==> src/rtl/reaction_pkg.sv <==
// Shared types and constants for the reaction-time trial sequencer.
//   state_t    : FSM state encoding (IDLE, WAIT, GO, DONE, FAULT)
//   RT_W       : width of millisecond counters and reported times
//   BEST_NONE  : BEST_MS value meaning "no valid result since reset"
package reaction_pkg;

   localparam int unsigned RT_W    = 14;
   localparam int unsigned RAND_W  = 11;
   localparam int unsigned DELAY_W = 12;

   localparam logic [RT_W-1:0] BEST_NONE = 14'h3FFF;

   typedef enum logic [2:0] {
      IDLE  = 3'd0,
      WAIT  = 3'd1,
      GO    = 3'd2,
      DONE  = 3'd3,
      FAULT = 3'd4
   } state_t;

endpackage

==> src/rtl/ms_tick_gen.sv <==
// Millisecond tick generator.
//   clk, rst : clock, asynchronous active-high reset
//   en       : count while high; counter is held at zero while low, so a
//              rising enable always starts on a fresh millisecond
//   clr      : restart the current millisecond (phase boundary)
//   tick_c   : high for one cycle when the counter is at TICK_DIV-1
module ms_tick_gen #(
   parameter int unsigned TICK_DIV = 50000
) (
   input  logic clk,
   input  logic rst,
   input  logic en,
   input  logic clr,
   output logic tick_c
);

   localparam int unsigned     CNT_W = (TICK_DIV > 1) ? $clog2(TICK_DIV) : 1;
   localparam logic [CNT_W-1:0] LAST = CNT_W'(TICK_DIV - 1);

   logic [CNT_W-1:0] tick_cnt;

   // Divider counter: wraps at LAST, held at zero when idle or cleared.
   always_ff @(posedge clk or posedge rst) begin
      if (rst) begin
         tick_cnt <= '0;
      end else if (clr || !en) begin
         tick_cnt <= '0;
      end else if (tick_cnt == LAST) begin
         tick_cnt <= '0;
      end else begin
         tick_cnt <= tick_cnt + CNT_W'(1);
      end
   end

   assign tick_c = en && (tick_cnt == LAST);

endmodule

==> src/rtl/reaction_ctrl.sv <==
// Reaction-time trial sequencer: random wait, GO indicator, reaction count,
// false-start / timeout detection and best-time tracking.
//   clk, rst     : clock, asynchronous active-high reset
//   start, stop  : one-cycle pulses from the debounced buttons
//   rand_word    : LFSR word, captured only when a trial starts
//   go_led       : high while the subject must react
//   busy         : high in WAIT and GO
//   rt_ms        : last valid reaction time in ms
//   best_ms      : minimum valid reaction time since reset (BEST_NONE if none)
//   valid        : high in DONE, rt_ms is fresh
//   false_start  : high in FAULT after STOP during WAIT
//   timeout      : high in FAULT after the count reached MAX_RT_MS
module reaction_ctrl
   import reaction_pkg::*;
#(
   parameter int unsigned TICK_DIV     = 50000,
   parameter int unsigned MIN_DELAY_MS = 1000,
   parameter int unsigned MAX_RT_MS    = 9999
) (
   input  logic              clk,
   input  logic              rst,
   input  logic              start,
   input  logic              stop,
   input  logic [RAND_W-1:0] rand_word,
   output logic              go_led,
   output logic              busy,
   output logic [RT_W-1:0]   rt_ms,
   output logic [RT_W-1:0]   best_ms,
   output logic              valid,
   output logic              false_start,
   output logic              timeout
);

   localparam logic [RT_W-1:0]    MAX_CNT = RT_W'(MAX_RT_MS);
   localparam logic [DELAY_W-1:0] MIN_DLY = DELAY_W'(MIN_DELAY_MS);

   state_t              state, state_nxt;
   logic [RT_W-1:0]     ms_cnt, ms_nxt, ms_inc_c;
   logic [DELAY_W-1:0]  delay_ms, delay_nxt;
   logic [RT_W-1:0]     rt_nxt, best_nxt;
   logic                valid_nxt, fs_nxt, to_nxt;
   logic                tick_c;
   logic                phase_clr_c;

   assign ms_inc_c    = ms_cnt + RT_W'(1);
   // Every state change restarts the millisecond divider.
   assign phase_clr_c = (state_nxt != state);

   ms_tick_gen #(
      .TICK_DIV (TICK_DIV)
   ) u_tick (
      .clk    (clk),
      .rst    (rst),
      .en     (busy),
      .clr    (phase_clr_c),
      .tick_c (tick_c)
   );

   // Next-state and next-output logic.
   always_comb begin
      state_nxt = state;
      ms_nxt    = ms_cnt;
      delay_nxt = delay_ms;
      rt_nxt    = rt_ms;
      best_nxt  = best_ms;
      valid_nxt = valid;
      fs_nxt    = false_start;
      to_nxt    = timeout;

      case (state)
         IDLE, DONE, FAULT: begin
            if (start) begin
               state_nxt = WAIT;
               ms_nxt    = '0;
               // 12-bit sum cannot overflow: max 1000 + 2047
               delay_nxt = MIN_DLY + DELAY_W'(rand_word);
               valid_nxt = 1'b0;
               fs_nxt    = 1'b0;
               to_nxt    = 1'b0;
            end
         end

         WAIT: begin
            // STOP takes priority over the terminal tick.
            if (stop) begin
               state_nxt = FAULT;
               fs_nxt    = 1'b1;
            end else if (tick_c) begin
               if (ms_inc_c == RT_W'(delay_ms)) begin
                  state_nxt = GO;
                  ms_nxt    = '0;
               end else begin
                  ms_nxt = ms_inc_c;
               end
            end
         end

         GO: begin
            // STOP reports the whole ms elapsed before this cycle's tick.
            if (stop) begin
               state_nxt = DONE;
               rt_nxt    = ms_cnt;
               valid_nxt = 1'b1;
               if (ms_cnt < best_ms) begin
                  best_nxt = ms_cnt;
               end
            end else if (tick_c) begin
               ms_nxt = ms_inc_c;
               if (ms_inc_c == MAX_CNT) begin
                  state_nxt = FAULT;
                  to_nxt    = 1'b1;
               end
            end
         end

         default: begin
            state_nxt = IDLE;
         end
      endcase
   end

   // State and registered outputs.
   always_ff @(posedge clk or posedge rst) begin
      if (rst) begin
         state       <= IDLE;
         ms_cnt      <= '0;
         delay_ms    <= '0;
         rt_ms       <= '0;
         best_ms     <= BEST_NONE;
         valid       <= 1'b0;
         false_start <= 1'b0;
         timeout     <= 1'b0;
         go_led      <= 1'b0;
         busy        <= 1'b0;
      end else begin
         state       <= state_nxt;
         ms_cnt      <= ms_nxt;
         delay_ms    <= delay_nxt;
         rt_ms       <= rt_nxt;
         best_ms     <= best_nxt;
         valid       <= valid_nxt;
         false_start <= fs_nxt;
         timeout     <= to_nxt;
         go_led      <= (state_nxt == GO);
         busy        <= (state_nxt == WAIT) || (state_nxt == GO);
      end
   end

endmodule

==> config.mk <==
export PLATFORM = ihp-sg13g2
export DESIGN_NAME = reaction_ctrl
export DESIGN_NICKNAME = d
export VERILOG_FILES = /design/src/rtl/reaction_pkg.sv /design/src/rtl/ms_tick_gen.sv /design/src/rtl/reaction_ctrl.sv
export SDC_FILE = /design/constraint.sdc
export NUM_CORES = 1
export LEC_CHECK = 0
export ABC_CLOCK_PERIOD_IN_PS = 1800
export BUFFER_PORTS_ARGS = -buffer_cell sg13g2_buf_2
export CAP_MARGIN = 20
export CORE_ASPECT_RATIO = 1.5
export CORE_UTILIZATION = 43
export CTS_BUF_LIST = sg13g2_buf_4 sg13g2_buf_8
export CTS_CLUSTER_SIZE = 8
export DETAILED_ROUTE_END_ITERATION = 12
export GPL_TIMING_DRIVEN = 1
export PLACE_DENSITY = 0.62
export SLEW_MARGIN = 10
export SYNTH_ARGS = -nofsm -noshare
export SYNTH_HDL_FRONTEND = slang
export SYNTH_SLANG_ARGS = --single-unit
==> constraint.sdc <==
create_clock -name clk -period 1.8 [get_ports clk]
set_input_delay 0 -clock clk [delete_from_list [all_inputs] [get_ports clk]]
set_output_delay 0 -clock clk [all_outputs]
set_load 0.03 [all_outputs]
# Yosys cells after proc, flatten, opt, wreduce, memory -nomap -nowiden
# Index checks and enable logic that the tools add are counted.
[word_totals]
ff_bits = 78
input_bits = 15
elab_cells = 74
[op_classes]
add_sub_neg = 3
magnitude_cmp = 1
n_eq_ne = 18
n_mux = 25
reduce_logical = 16
[ops]
columns = ["cell", "count"]
rows = [
  ["14-bit 2-to-1 mux", 6],
  ["14-bit case mux with 3 select lines", 1],
  ["16-bit 2-to-1 mux", 2],
  ["3-bit 2-to-1 mux", 7],
  ["16-bit by 1-bit adder with 16-bit output (second input constant)", 1],
  ["16-bit == test (second input constant)", 1],
  ["2-bit inequality test (second input constant)", 8],
  ["14-bit by 1-bit adder with 14-bit output (second input constant)", 1],
  ["14-bit by 12-bit == test with 1-bit output", 1],
  ["14-bit == test (second input constant)", 1],
  ["14-bit less-than comparator", 1],
  ["10-bit by 11-bit adder with 12-bit output (first input constant)", 1],
  ["3-bit by 2-bit == test with 1-bit output (second input constant)", 3],
  ["3-bit case mux with 3 select lines", 1],
  ["3-bit AND reduction", 3],
  ["3-bit by 1-bit == test with 1-bit output (second input constant)", 2],
  ["1-bit case mux with 2 select lines", 3],
  ["6-bit AND reduction", 1],
  ["1-bit 2-to-1 mux", 5],
  ["5-bit AND reduction", 1],
  ["2-bit AND reduction", 2],
  ["2-bit nonzero test", 2],
  ["3-bit == test (second input constant)", 1],
  ["3-bit zero test", 1],
  ["other kinds (6)", 7],
]

# Logic depth before layout (Yosys ltp)
# Gate-level depths: netlist of run 1.
[logic_depth]
depth_word = 9
ltp_mapped = 13
ltp_nobuf = 9

# Modules after synthesis
# From an unflattened synthesis of run 1, not the netlist that was laid out.
[hier_totals]
cells_unflattened = 538
hier_area_um2 = 8367.6
[modules_own_cells]
columns = ["module", "n_inst", "cells_each", "area_each_um2"]
rows = [
  ["reaction_ctrl", 1, 452, 6916.1],
  ["ms_tick_gen", 1, 86, 1451.5],
]

# Least setup slack after synthesis of run 1
# OpenSTA, ideal clock, no wires.
[synth_path]
path_type = "register to register"
startpoint = "register ms_cnt[3]"
endpoint = "register ms_cnt[10]"
setup_ns = 0.122
t_arrival_ns = 1.580
t_required_ns = 1.678
slack_ns = 0.098
stages_incl_launch_ff = 13
n_path_buf = 4
path_cell_list = "dfrbpq_1 buf_8 and3_2 buf_8 nand4_1 mux2_1 nand4_1 or3_1 or3_1 buf_4 nand4_1 buf_4 o21ai_1"
[synth_between]
elab_chain_cells = 6
[synth_lines]
columns = ["item", "line_no", "source"]
rows = [
  ["start, declared", "reaction_ctrl.sv:38", "logic [RT_W-1:0] ms_cnt, ms_nxt, ms_inc_c;"],
  ["start signal, assigned", "reaction_ctrl.sv:137", "ms_cnt <= ms_nxt;"],
  ["14-bit by 1-bit adder with 14-bit output (*)", "reaction_ctrl.sv:45", "assign ms_inc_c = ms_cnt + RT_W'(1);"],
  ["14-bit by 12-bit == test with 1-bit output", "reaction_ctrl.sv:89", "if (ms_inc_c == RT_W'(delay_ms)) begin"],
  ["14-bit 2-to-1 mux", "reaction_ctrl.sv:89", ""],
  ["14-bit 2-to-1 mux", "reaction_ctrl.sv:88", "end else if (tick_c) begin"],
  ["14-bit 2-to-1 mux", "reaction_ctrl.sv:85", "if (stop) begin"],
  ["14-bit case mux with 3 select lines (*)", "reaction_ctrl.sv:70", "case (state)"],
]
# Mark *: on every way between the ends. The rest lies on a longest branch, timed or not. The select of a mux whose other input is x is not followed.
# A chain may end at the register's enable or synchronous reset.

# Worst setup path in the final report of run 1
[layout_path]
startpoint = "register ms_cnt[1]"
endpoint = "register ms_cnt[1]"
# Same word-level chain as after synthesis.

==> impl_metrics.ini, run 1 <==
[sta]
hold_ws_ns = 0.01567
setup_violations = 0
drv_fanout = 1
hold_viol_final = 0
fin_crit_sh_pct = 94.68
worstMarginPinSlew_ns = 0.4324
period_minus_slack_ns = 1.704
rsz0062_at_grt = false
finalSetupTns_ns = 0
fin_ws_ns = 0.09583
fin_skew_ns = 0.003650
max_slew_margin_pct = 82.76
clock.fmax_mhz = 586.8
drv_slew = 0

[grt]
gr-total-overflow = 0
grt_first_pass_wirelength_um = 25020
grt_max_degree = 17
grt_usage_pct = 7.197
grt_pass1_vias = 3890
antenna_found_initial = 0

[floorplanning]
die_area_sq_um = 30570
rows = 44
start_util_pct = 44.26
core_area_sq_um = 18840
dieHeight_um = 205.6
dieWidth_um = 148.7
pin_count = 48
num_tap_cells = 0

[worst_setup_path]
worstPathMaxFanout = 7
reg2reg_slack_ns = 0.1
crit_path_end_kind = flip-flop
critical_path_arrival_ns = 1.82
path_class = flip-flop to flip-flop
critPathLaunchType = flip-flop
cp.required_ns = 1.92

[synth]
ys.flop_type = dfrbpq_1
synth_comb_area_leader = simple AND/OR/NAND/NOR gates
synth_seq_cells = 78
netlist_top_cells_count = dfrbpq_1 (78), o21ai_1 (53), nand2_1 (46)
muxShareOfSynthArea_pct = 4.352
synth_top_area_share_pct = 45.82
synth_cells = 535
yosysSeqAreaShare_pct = 45.82
syn_nets = 550
synth.avg_cell_area_sq_um = 15.59
synthXorXnorAreaFrac_pct = 5.570
synth.area.top_cells = dfrbpq_1 (46%), o21ai_1 (5.8%), mux2_1 (4.4%)
netlist_area_sq_um = 8339
synth_most_common_cell = dfrbpq_1
synth_compound_area_share_pct = 12.01
yosysUniqueCellTypes = 35
synth_area_leader_cell = dfrbpq_1
synth_simple_gate_area_share_pct = 24.00
yosysWarningCount = 1

[finish]
layout-drive-gt1-share_pct = 14.37
diodes = 0
syn2layout_area_growth_pct = 14.75
final_core_util_pct = 50.79
postLayoutCellArea_sq_um = 9569
finalNonFillerCells = 647
nNetsFinal = 662
n_fill_cell = 1135

[pwr]
leakagePower_nw = 618.1
power_frac_comb_pct = 25.5
power.total_mw = 5.510
pwr-share-seq_pct = 53.8
clockPowerShare_pct = 20.6
internal_power_mw = 4.041
swShare_pct = 26.64
p_per_area_nw_per_um2 = 575.8
switching_power_mw = 1.468
ir_worst_vdd_mv = 11.69

[routing]
drt-metal2-wl_um = 9107
wl_per_cell_um = 24.30
drt_pass1_iterations = 4
wl_um = 15730
wl_metal4_um = 572
antenna_left = 0
routed_via_density = 6.215
vias = 4021
drtIter0Drc = 295
remaining_drc_errors = 0
wl_metal3_um = 6045

[clocking]
htreeDepth = 4
cts_buffers = 17
cts_root_buf = buf_8
clock_latency_ns = 0.23
cts_tree = done
path_clk_slew_ns = 0.03
clockBufferDepth = 2
clkSinkCount = 78

[placement]
post-place-ws_ns = -0.005540
dpl.hpwl_um = 12280
port-buffer-count = 47
place_congestion = 0.4776
dp.cells = 608
dpl_cell_area_sq_um = 8847

[run_status]
status = finished, violations left
violations = max-fanout violations

[hold_path]
hold_class = input port to flip-flop

[flow_run]
drv_cap = 0
-- worst paths after layout --
path                                            start                      end  cells after the start
worst min register to register   rt_ms[9]$_DFFE_PP0P_     rt_ms[9]$_DFFE_PP0P_                      2
max in group asynchronous                         rst  false_start$_DFFE_PP0P_                      4
worst min-delay path                     rand_word[4]  delay_ms[4]$_DFFE_PP0P_                      3
worst max register to register  ms_cnt[1]$_DFFE_PP0P_    ms_cnt[1]$_DFFE_PP0P_                     11
worst max-delay path            ms_cnt[1]$_DFFE_PP0P_    ms_cnt[1]$_DFFE_PP0P_                     11
min in group asynchronous                         rst  delay_ms[2]$_DFFE_PP0P_                      2
-- placed cells by master (no fill, tap or decap), drive strengths merged, types with 15 or more instances in the layout --
master,Yosys,routed
mux2,20,20
dfrbpq,78,78
xnor2,20,20
nor3,15,15
nand4,16,16
o21ai,53,53
nand2,46,46
a21oi,23,23
buf,41,142
nand3,23,23
inv,45,47
nor2,44,44
nand2b,17,17
-- state kept, by name, indices dropped and copies added, names as in the netlist --
signal	cells
u_tick.tick_cnt	16
best_ms	14
ms_cnt	14
rt_ms	14
delay_ms	12
state	3
busy	1
false_start	1
go_led	1
timeout	1
valid	1
-- cells by family (layout without fill, tap and decap cells) --
logic type             after synthesis  in the layout
flip-flops                          78             78
multiplexers                        20             20
buffers and inverters               86            198
AO/OA/AOI/OAI                      101            101
XOR/XNOR                            32             32
AND/OR/NAND/NOR                    218            218
-- cell type report --
class	count	area, sq um	area share [%]
clock buffer	17	401.0	4.190
clock inverter	2	10.89	0.1138
inverter	45	248.6	2.598
multi-input combinational	371	3850	40.24
sequential	78	3821	39.93
timing repair buffer	134	1237	12.93
-- power groups by stage --
stage | registers [mW] | logic (mW) | clock network [mW]
after global routing | 3.00 | 1.56 | 1.22
after detailed placement | 2.99 | 1.35 | 0
after floorplan | 2.97 | 0.996 | 0
after CTS | 2.97 | 1.37 | 1.17
after global placement | 2.98 | 1.32 | 0
final | 2.97 | 1.41 | 1.14
-- layer usage --
layer | global-route usage (%) | vias to the layer above | share of wire (%)
Metal1 | - | 2106 | -
Metal2 | 19.90 | 1802 | 58
Metal3 | 9.707 | 113 | 38
Metal4 | 0.3107 | 0 | 3.6
Metal5 | 0 | - | 0
-- critical path, cell delays in order, from the launching register on --
cell and delay (ns):
dfrbpq_1 0.18, and3_2 0.21, buf_8 0.11, nand3_1 0.11, a221oi_1 0.20, nand3b_1 0.14, or3_1 0.20, buf_1 0.09
nor3_2 0.09, buf_8 0.11, a21oi_1 0.04, a21o_1 0.11
-- what timing repair did --
item	in CTS	in global routing
pin swaps	1	11
setup buffers	1	10
cloned	0	0
hold endpoints to repair	10	0
endpoints found under the setup margin	5	39
gates resized for setup	0	15
hold buffers	9	0
(Power assumes the default switching activity.)
==> run 2, diff against run 1 <==
CORE_UTILIZATION = 25   (was 43)
PLACE_DENSITY = 0.4   (was 0.62)
==> impl_metrics.ini, run 2 (same netlist as run 1, synthesis figures left out) <==
[floorplanning]
dieWidth_um = 184.1
core_area_sq_um = 32620
die_area_sq_um = 47630
num_tap_cells = 0
pin_count = 48
start_util_pct = 25.56
rows = 58
dieHeight_um = 258.7

[finish]
largest_register_ffs = 16
final_core_util_pct = 29.92
mostFrequentLayoutCell = dfrbpq_1
syn2layout_area_growth_pct = 17.06
n_fill_cell = 2227
diodes = 0
multiInputGateArea_sq_um = 3881
layout-drive-gt1-share_pct = 14.56
top_register = u_tick.tick_cnt
nNetsFinal = 681
final_cell_mix = dfrbpq_1 (78), buf_1 (77), buf_2 (58)
register_area_sq_um = 3821

[sta]
period_minus_slack_ns = 1.753
fin_skew_ns = 0.005113
drv_fanout = 1
fin_crit_sh_pct = 97.39
finalSetupTns_ns = 0
hold_viol_final = 0
drv_slew = 0
setup_violations = 0
fin_ws_ns = 0.04703
worstMarginPinSlew_ns = 0.2951
rsz0062_at_grt = true
clock.fmax_mhz = 570.5
max_slew_margin_pct = 88.23

[pwr]
switching_power_mw = 1.517
ir_worst_vdd_mv = 5.801
internal_power_mw = 4.068
swShare_pct = 27.15
leakagePower_nw = 1466
power_frac_comb_pct = 26.2
p_per_area_nw_per_um2 = 572.3
power.total_mw = 5.587
clockPowerShare_pct = 20.7
pwr-share-seq_pct = 53.1

[clocking]
htreeDepth = 4
cts_root_buf = buf_8
clock_latency_ns = 0.23
clockBufferDepth = 2
cts_buffers = 17
cts_tree = done
path_clk_slew_ns = 0.03
clkSinkCount = 78

[grt]
grt_pass1_vias = 4081
antenna_found_initial = 0
grt_usage_pct = 5.146
gr-total-overflow = 0
grt_first_pass_wirelength_um = 27210
grt_max_degree = 17

[worst_setup_path]
cpPeakStageDelay_ns = 0.21
cp.buffers_inverters = 3
path_class = flip-flop to flip-flop
cp_cell_sequence = and4_2 > buf_1 > nand3_1 > a221oi_1 > nand3b_1 > or3_1 > buf_1 > nor3_2 > buf_8 > a21oi_1 > a21o_1
cp.required_ns = 1.92
critical_path_arrival_ns = 1.87
crit_family = simple AND/OR/NAND/NOR gates
reg2reg_slack_ns = 0.05
critPathMostFrequentCell = buf_1
worstPathMaxFanout = 7
crit_path_end_kind = flip-flop
slowest_stage = and4_2
critPathLaunchType = flip-flop

[routing]
drtIter0Drc = 185
routed_via_density = 6.116
remaining_drc_errors = 0
antenna_left = 0
drt_pass1_iterations = 4
vias = 4073
wl_per_cell_um = 26.57
wl_um = 17700

[flow_run]
drv_cap = 0

[hold_path]
hold_class = input port to flip-flop

[placement]
place_congestion = 0.4771
dpl.hpwl_um = 14000
port-buffer-count = 47
post-place-ws_ns = -0.01657

[run_status]
status = finished, violations left
violations = max-fanout violations
==> run 2: changes by cell type in the layout (fill, tap and decap cells not counted), sizes merged <==
cell,change
dlygate4sd3,+1
buf,+18
==> run 2: timing repair <==
item	in CTS	in global routing
gates resized for setup	1	16
hold buffers	10	0
endpoints found under the setup margin	8	38
setup buffers	1	14
pin swaps	2	17
hold endpoints to repair	11	0
==> run 2: power groups by stage <==
stage / Clock, mW / Combinational, mW / Sequential, mW
after global routing: 1.27 / 1.63 / 3.00
after floorplan: 0 / 0.996 / 2.97
after CTS: 1.20 / 1.43 / 2.97
after detailed placement: 0 / 1.42 / 2.99
final: 1.16 / 1.46 / 2.97
after global placement: 0 / 1.41 / 2.99
==> run 2: layout make-up <==
| class | instances | area share [%] |
|---|---|---|
| Multi-Input combinational cell | 371 | 39.76 |
| Inverter | 45 | 2.528 |
| Clock inverter | 2 | 0.1115 |
| Timing Repair Buffer | 153 | 14.35 |
| Sequential cell | 78 | 39.15 |
| Clock buffer | 17 | 4.108 |
==> run 2: worst reg2reg max path: stages, from the launching register on <==
cell	delay, ns
dfrbpq_1	0.18
and4_2	0.21
buf_1	0.10
nand3_1	0.14
a221oi_1	0.20
nand3b_1	0.15
or3_1	0.21
buf_1	0.09
nor3_2	0.09
buf_8	0.12
a21oi_1	0.04
a21o_1	0.12
==> run 2: per-stage QoR <==
stage	instances	hold slack, ns	area (sq um)
floorplan	535	0.08157	8339
global placement	622	0.1755	8967
detailed placement	622	0.1790	8967
CTS	652	0.03071	9553
global route	666	0.03785	9761
finish	666	0.05005	9761
==> run 2: routing by layer <==
layer | global-route usage, % | wire [um] | part of all wire, % | vias up
Metal3 | 7.847 | 7643 | 43 | 90
Metal1 | - | - | - | 2145
Metal4 | 0.04702 | 547 | 3.1 | 0
Metal5 | 0 | 0 | 0 | -
Metal2 | 13.26 | 9507 | 54 | 1838
==> run 2: final timing paths <==
check                                 startpoint                       to  cells past startpoint
setup / recovery           ms_cnt[4]$_DFFE_PP0P_    ms_cnt[1]$_DFFE_PP0P_                     11
hold / removal                      rand_word[5]  delay_ms[6]$_DFFE_PP0P_                      4
setup reg to reg           ms_cnt[4]$_DFFE_PP0P_    ms_cnt[1]$_DFFE_PP0P_                     11
hold reg to reg             rt_ms[8]$_DFFE_PP0P_     rt_ms[8]$_DFFE_PP0P_                      2
max in group asynchronous                    rst  best_ms[10]$_DFFE_PP1P_                      4
min in group asynchronous                    rst    ms_cnt[2]$_DFFE_PP0P_                      2
==> run 3, diff against run 2 <==
BUFFER_PORTS_ARGS = -buffer_cell sg13g2_buf_4   (was -buffer_cell sg13g2_buf_2)
==> impl_metrics.ini, run 3 (same netlist as run 1, synthesis figures left out) <==
[worst_setup_path]
cpPeakStageDelay_ns = 0.23
cp.required_ns = 1.91
cp_cell_sequence = and3_2 > buf_8 > buf_1 > nand4_1 > a22oi_1 > nand4_1 > or3_1 > or3_1 > buf_4 > a22oi_1 > o21ai_1
worstPathMaxFanout = 7
critical_path_arrival_ns = 1.81
reg2reg_from = ms_cnt[2]$_DFFE_PP0P_
path_class = flip-flop to flip-flop
cp.buffers_inverters = 3
crit_family = simple AND/OR/NAND/NOR gates
regToRegEndpoint = ms_cnt[10]$_DFFE_PP0P_
crit_path_end_kind = flip-flop
slowest_stage = or3_1
reg2reg_slack_ns = 0.11
rr_worst_depth = 11
critPathLaunchType = flip-flop

[sta]
hold_ws_ns = 0.05265
fin_skew_ns = 0.004211
finalSetupTns_ns = 0
max_slew_margin_pct = 88.32
hold_viol_final = 0
worstMarginPinSlew_ns = 0.2930
fin_crit_sh_pct = 94.15
drv_fanout = 1
setup_violations = 0
drv_slew = 0
period_minus_slack_ns = 1.695
clock.fmax_mhz = 590.1

[clocking]
cts_tree = done
cts_root_buf = buf_8
clock_latency_ns = 0.23
path_clk_slew_ns = 0.03
clockBufferDepth = 2
htreeDepth = 4
clkSinkCount = 78
cts_buffers = 17

[routing]
drtIter0Drc = 182
routed_via_density = 6.148
vias = 3996
remaining_drc_errors = 0
wl_per_cell_um = 26.66
wl_um = 17330
antenna_left = 0
drt_pass1_iterations = 4

[finish]
finalNonFillerCells = 650
mostFrequentLayoutCell = dfrbpq_1
final_cell_mix = dfrbpq_1 (78), buf_1 (65), o21ai_1 (53)
n_fill_cell = 2268
largest_register_ffs = 16
syn2layout_area_growth_pct = 18.10
layout-drive-gt1-share_pct = 13.69
nNetsFinal = 665
diodes = 0
postLayoutCellArea_sq_um = 9849
top_register = u_tick.tick_cnt

[hold_path]
hold_end = state[2]$_DFF_PP0_
hold_class = input port to flip-flop
holdPathStages = 4
min_from = start

[placement]
dp.cells = 615
dpl.hpwl_um = 13720
dpl_cell_area_sq_um = 9174
port-buffer-count = 47
place_congestion = 0.4732

[run_status]
violations = max-fanout violations
status = finished, violations left

[floorplanning]
dieHeight_um = 258.7
die_area_sq_um = 47630
rows = 58
dieWidth_um = 184.1
core_area_sq_um = 32620
start_util_pct = 25.56
num_tap_cells = 0
pin_count = 48

[grt]
grt_usage_pct = 5.057
grt_first_pass_wirelength_um = 26790
gr-total-overflow = 0
antenna_found_initial = 0
grt_max_degree = 17
grt_pass1_vias = 3943

[pwr]
leakagePower_nw = 1455
ir_worst_vdd_mv = 5.757
p_per_area_nw_per_um2 = 569.6
power.total_mw = 5.609

[flow_run]
drv_cap = 0
## run 3: report_power, final
group	internal (mW)	total (mW)	switching, mW
clock network	0.690	1.17	0.480
registers	2.77	2.97	0.203
logic	0.626	1.46	0.838
## run 3: tightest hold or removal path, stage by stage
cell and delay [ns]:
buf_4 0.08, nor2_1 0.03, a22oi_1 0.07, o21ai_1 0.07
## run 3: per-stage QoR
step,utilization (%),worst slack (ns)
2_1_floorplan,-,0.09837
3_3_place_gp,28.12,-0.04855
3_5_place_dp,28.12,-0.06922
4_1_cts,29.93,0.02239
5_1_grt,30.19,-0.02083
6_report,30.19,0.1054
## run 3: layout make-up
type	instances	area [sq um]	share of cell area [%]
multi-input combinational	371	3859	39.19
inverter	45	246.8	2.506
sequential	78	3821	38.80
timing repair buffer	137	1510	15.33
clock buffer	17	401.0	4.071
clock inverter	2	10.89	0.1105
## run 3: routing by layer
layer	share of wire, %	global-route usage [%]	wire length (um)
Metal5	0	0	0
Metal2	53	12.59	9165
Metal3	45	8.089	7732
Metal4	2.5	0	428
## run 3: what timing repair did
item	CTS	global route
hold buffers	10	0
gates resized for setup	0	11
hold endpoints to repair	11	0
setup endpoints to repair	5	43
pin swaps	1	17
setup buffers	1	5
## run 3: how the worst max path moves through the flow
stage	from	to	slack, ns	cells past startpoint
floorplan	ms_cnt[3]$_DFFE_PP0P_	ms_cnt[10]$_DFFE_PP0P_	0.1	12
global placement	ms_cnt[0]$_DFFE_PP0P_	ms_cnt[0]$_DFFE_PP0P_	-0.05	10
detailed placement	ms_cnt[0]$_DFFE_PP0P_	ms_cnt[0]$_DFFE_PP0P_	-0.07	10
CTS	u_tick.tick_cnt[0]$_DFF_PP0_	ms_cnt[5]$_DFFE_PP0P_	0.02	8
global route	ms_cnt[3]$_DFFE_PP0P_	go_led$_DFF_PP0_	-0.02	11
finish	ms_cnt[2]$_DFFE_PP0P_	ms_cnt[10]$_DFFE_PP0P_	0.11	11
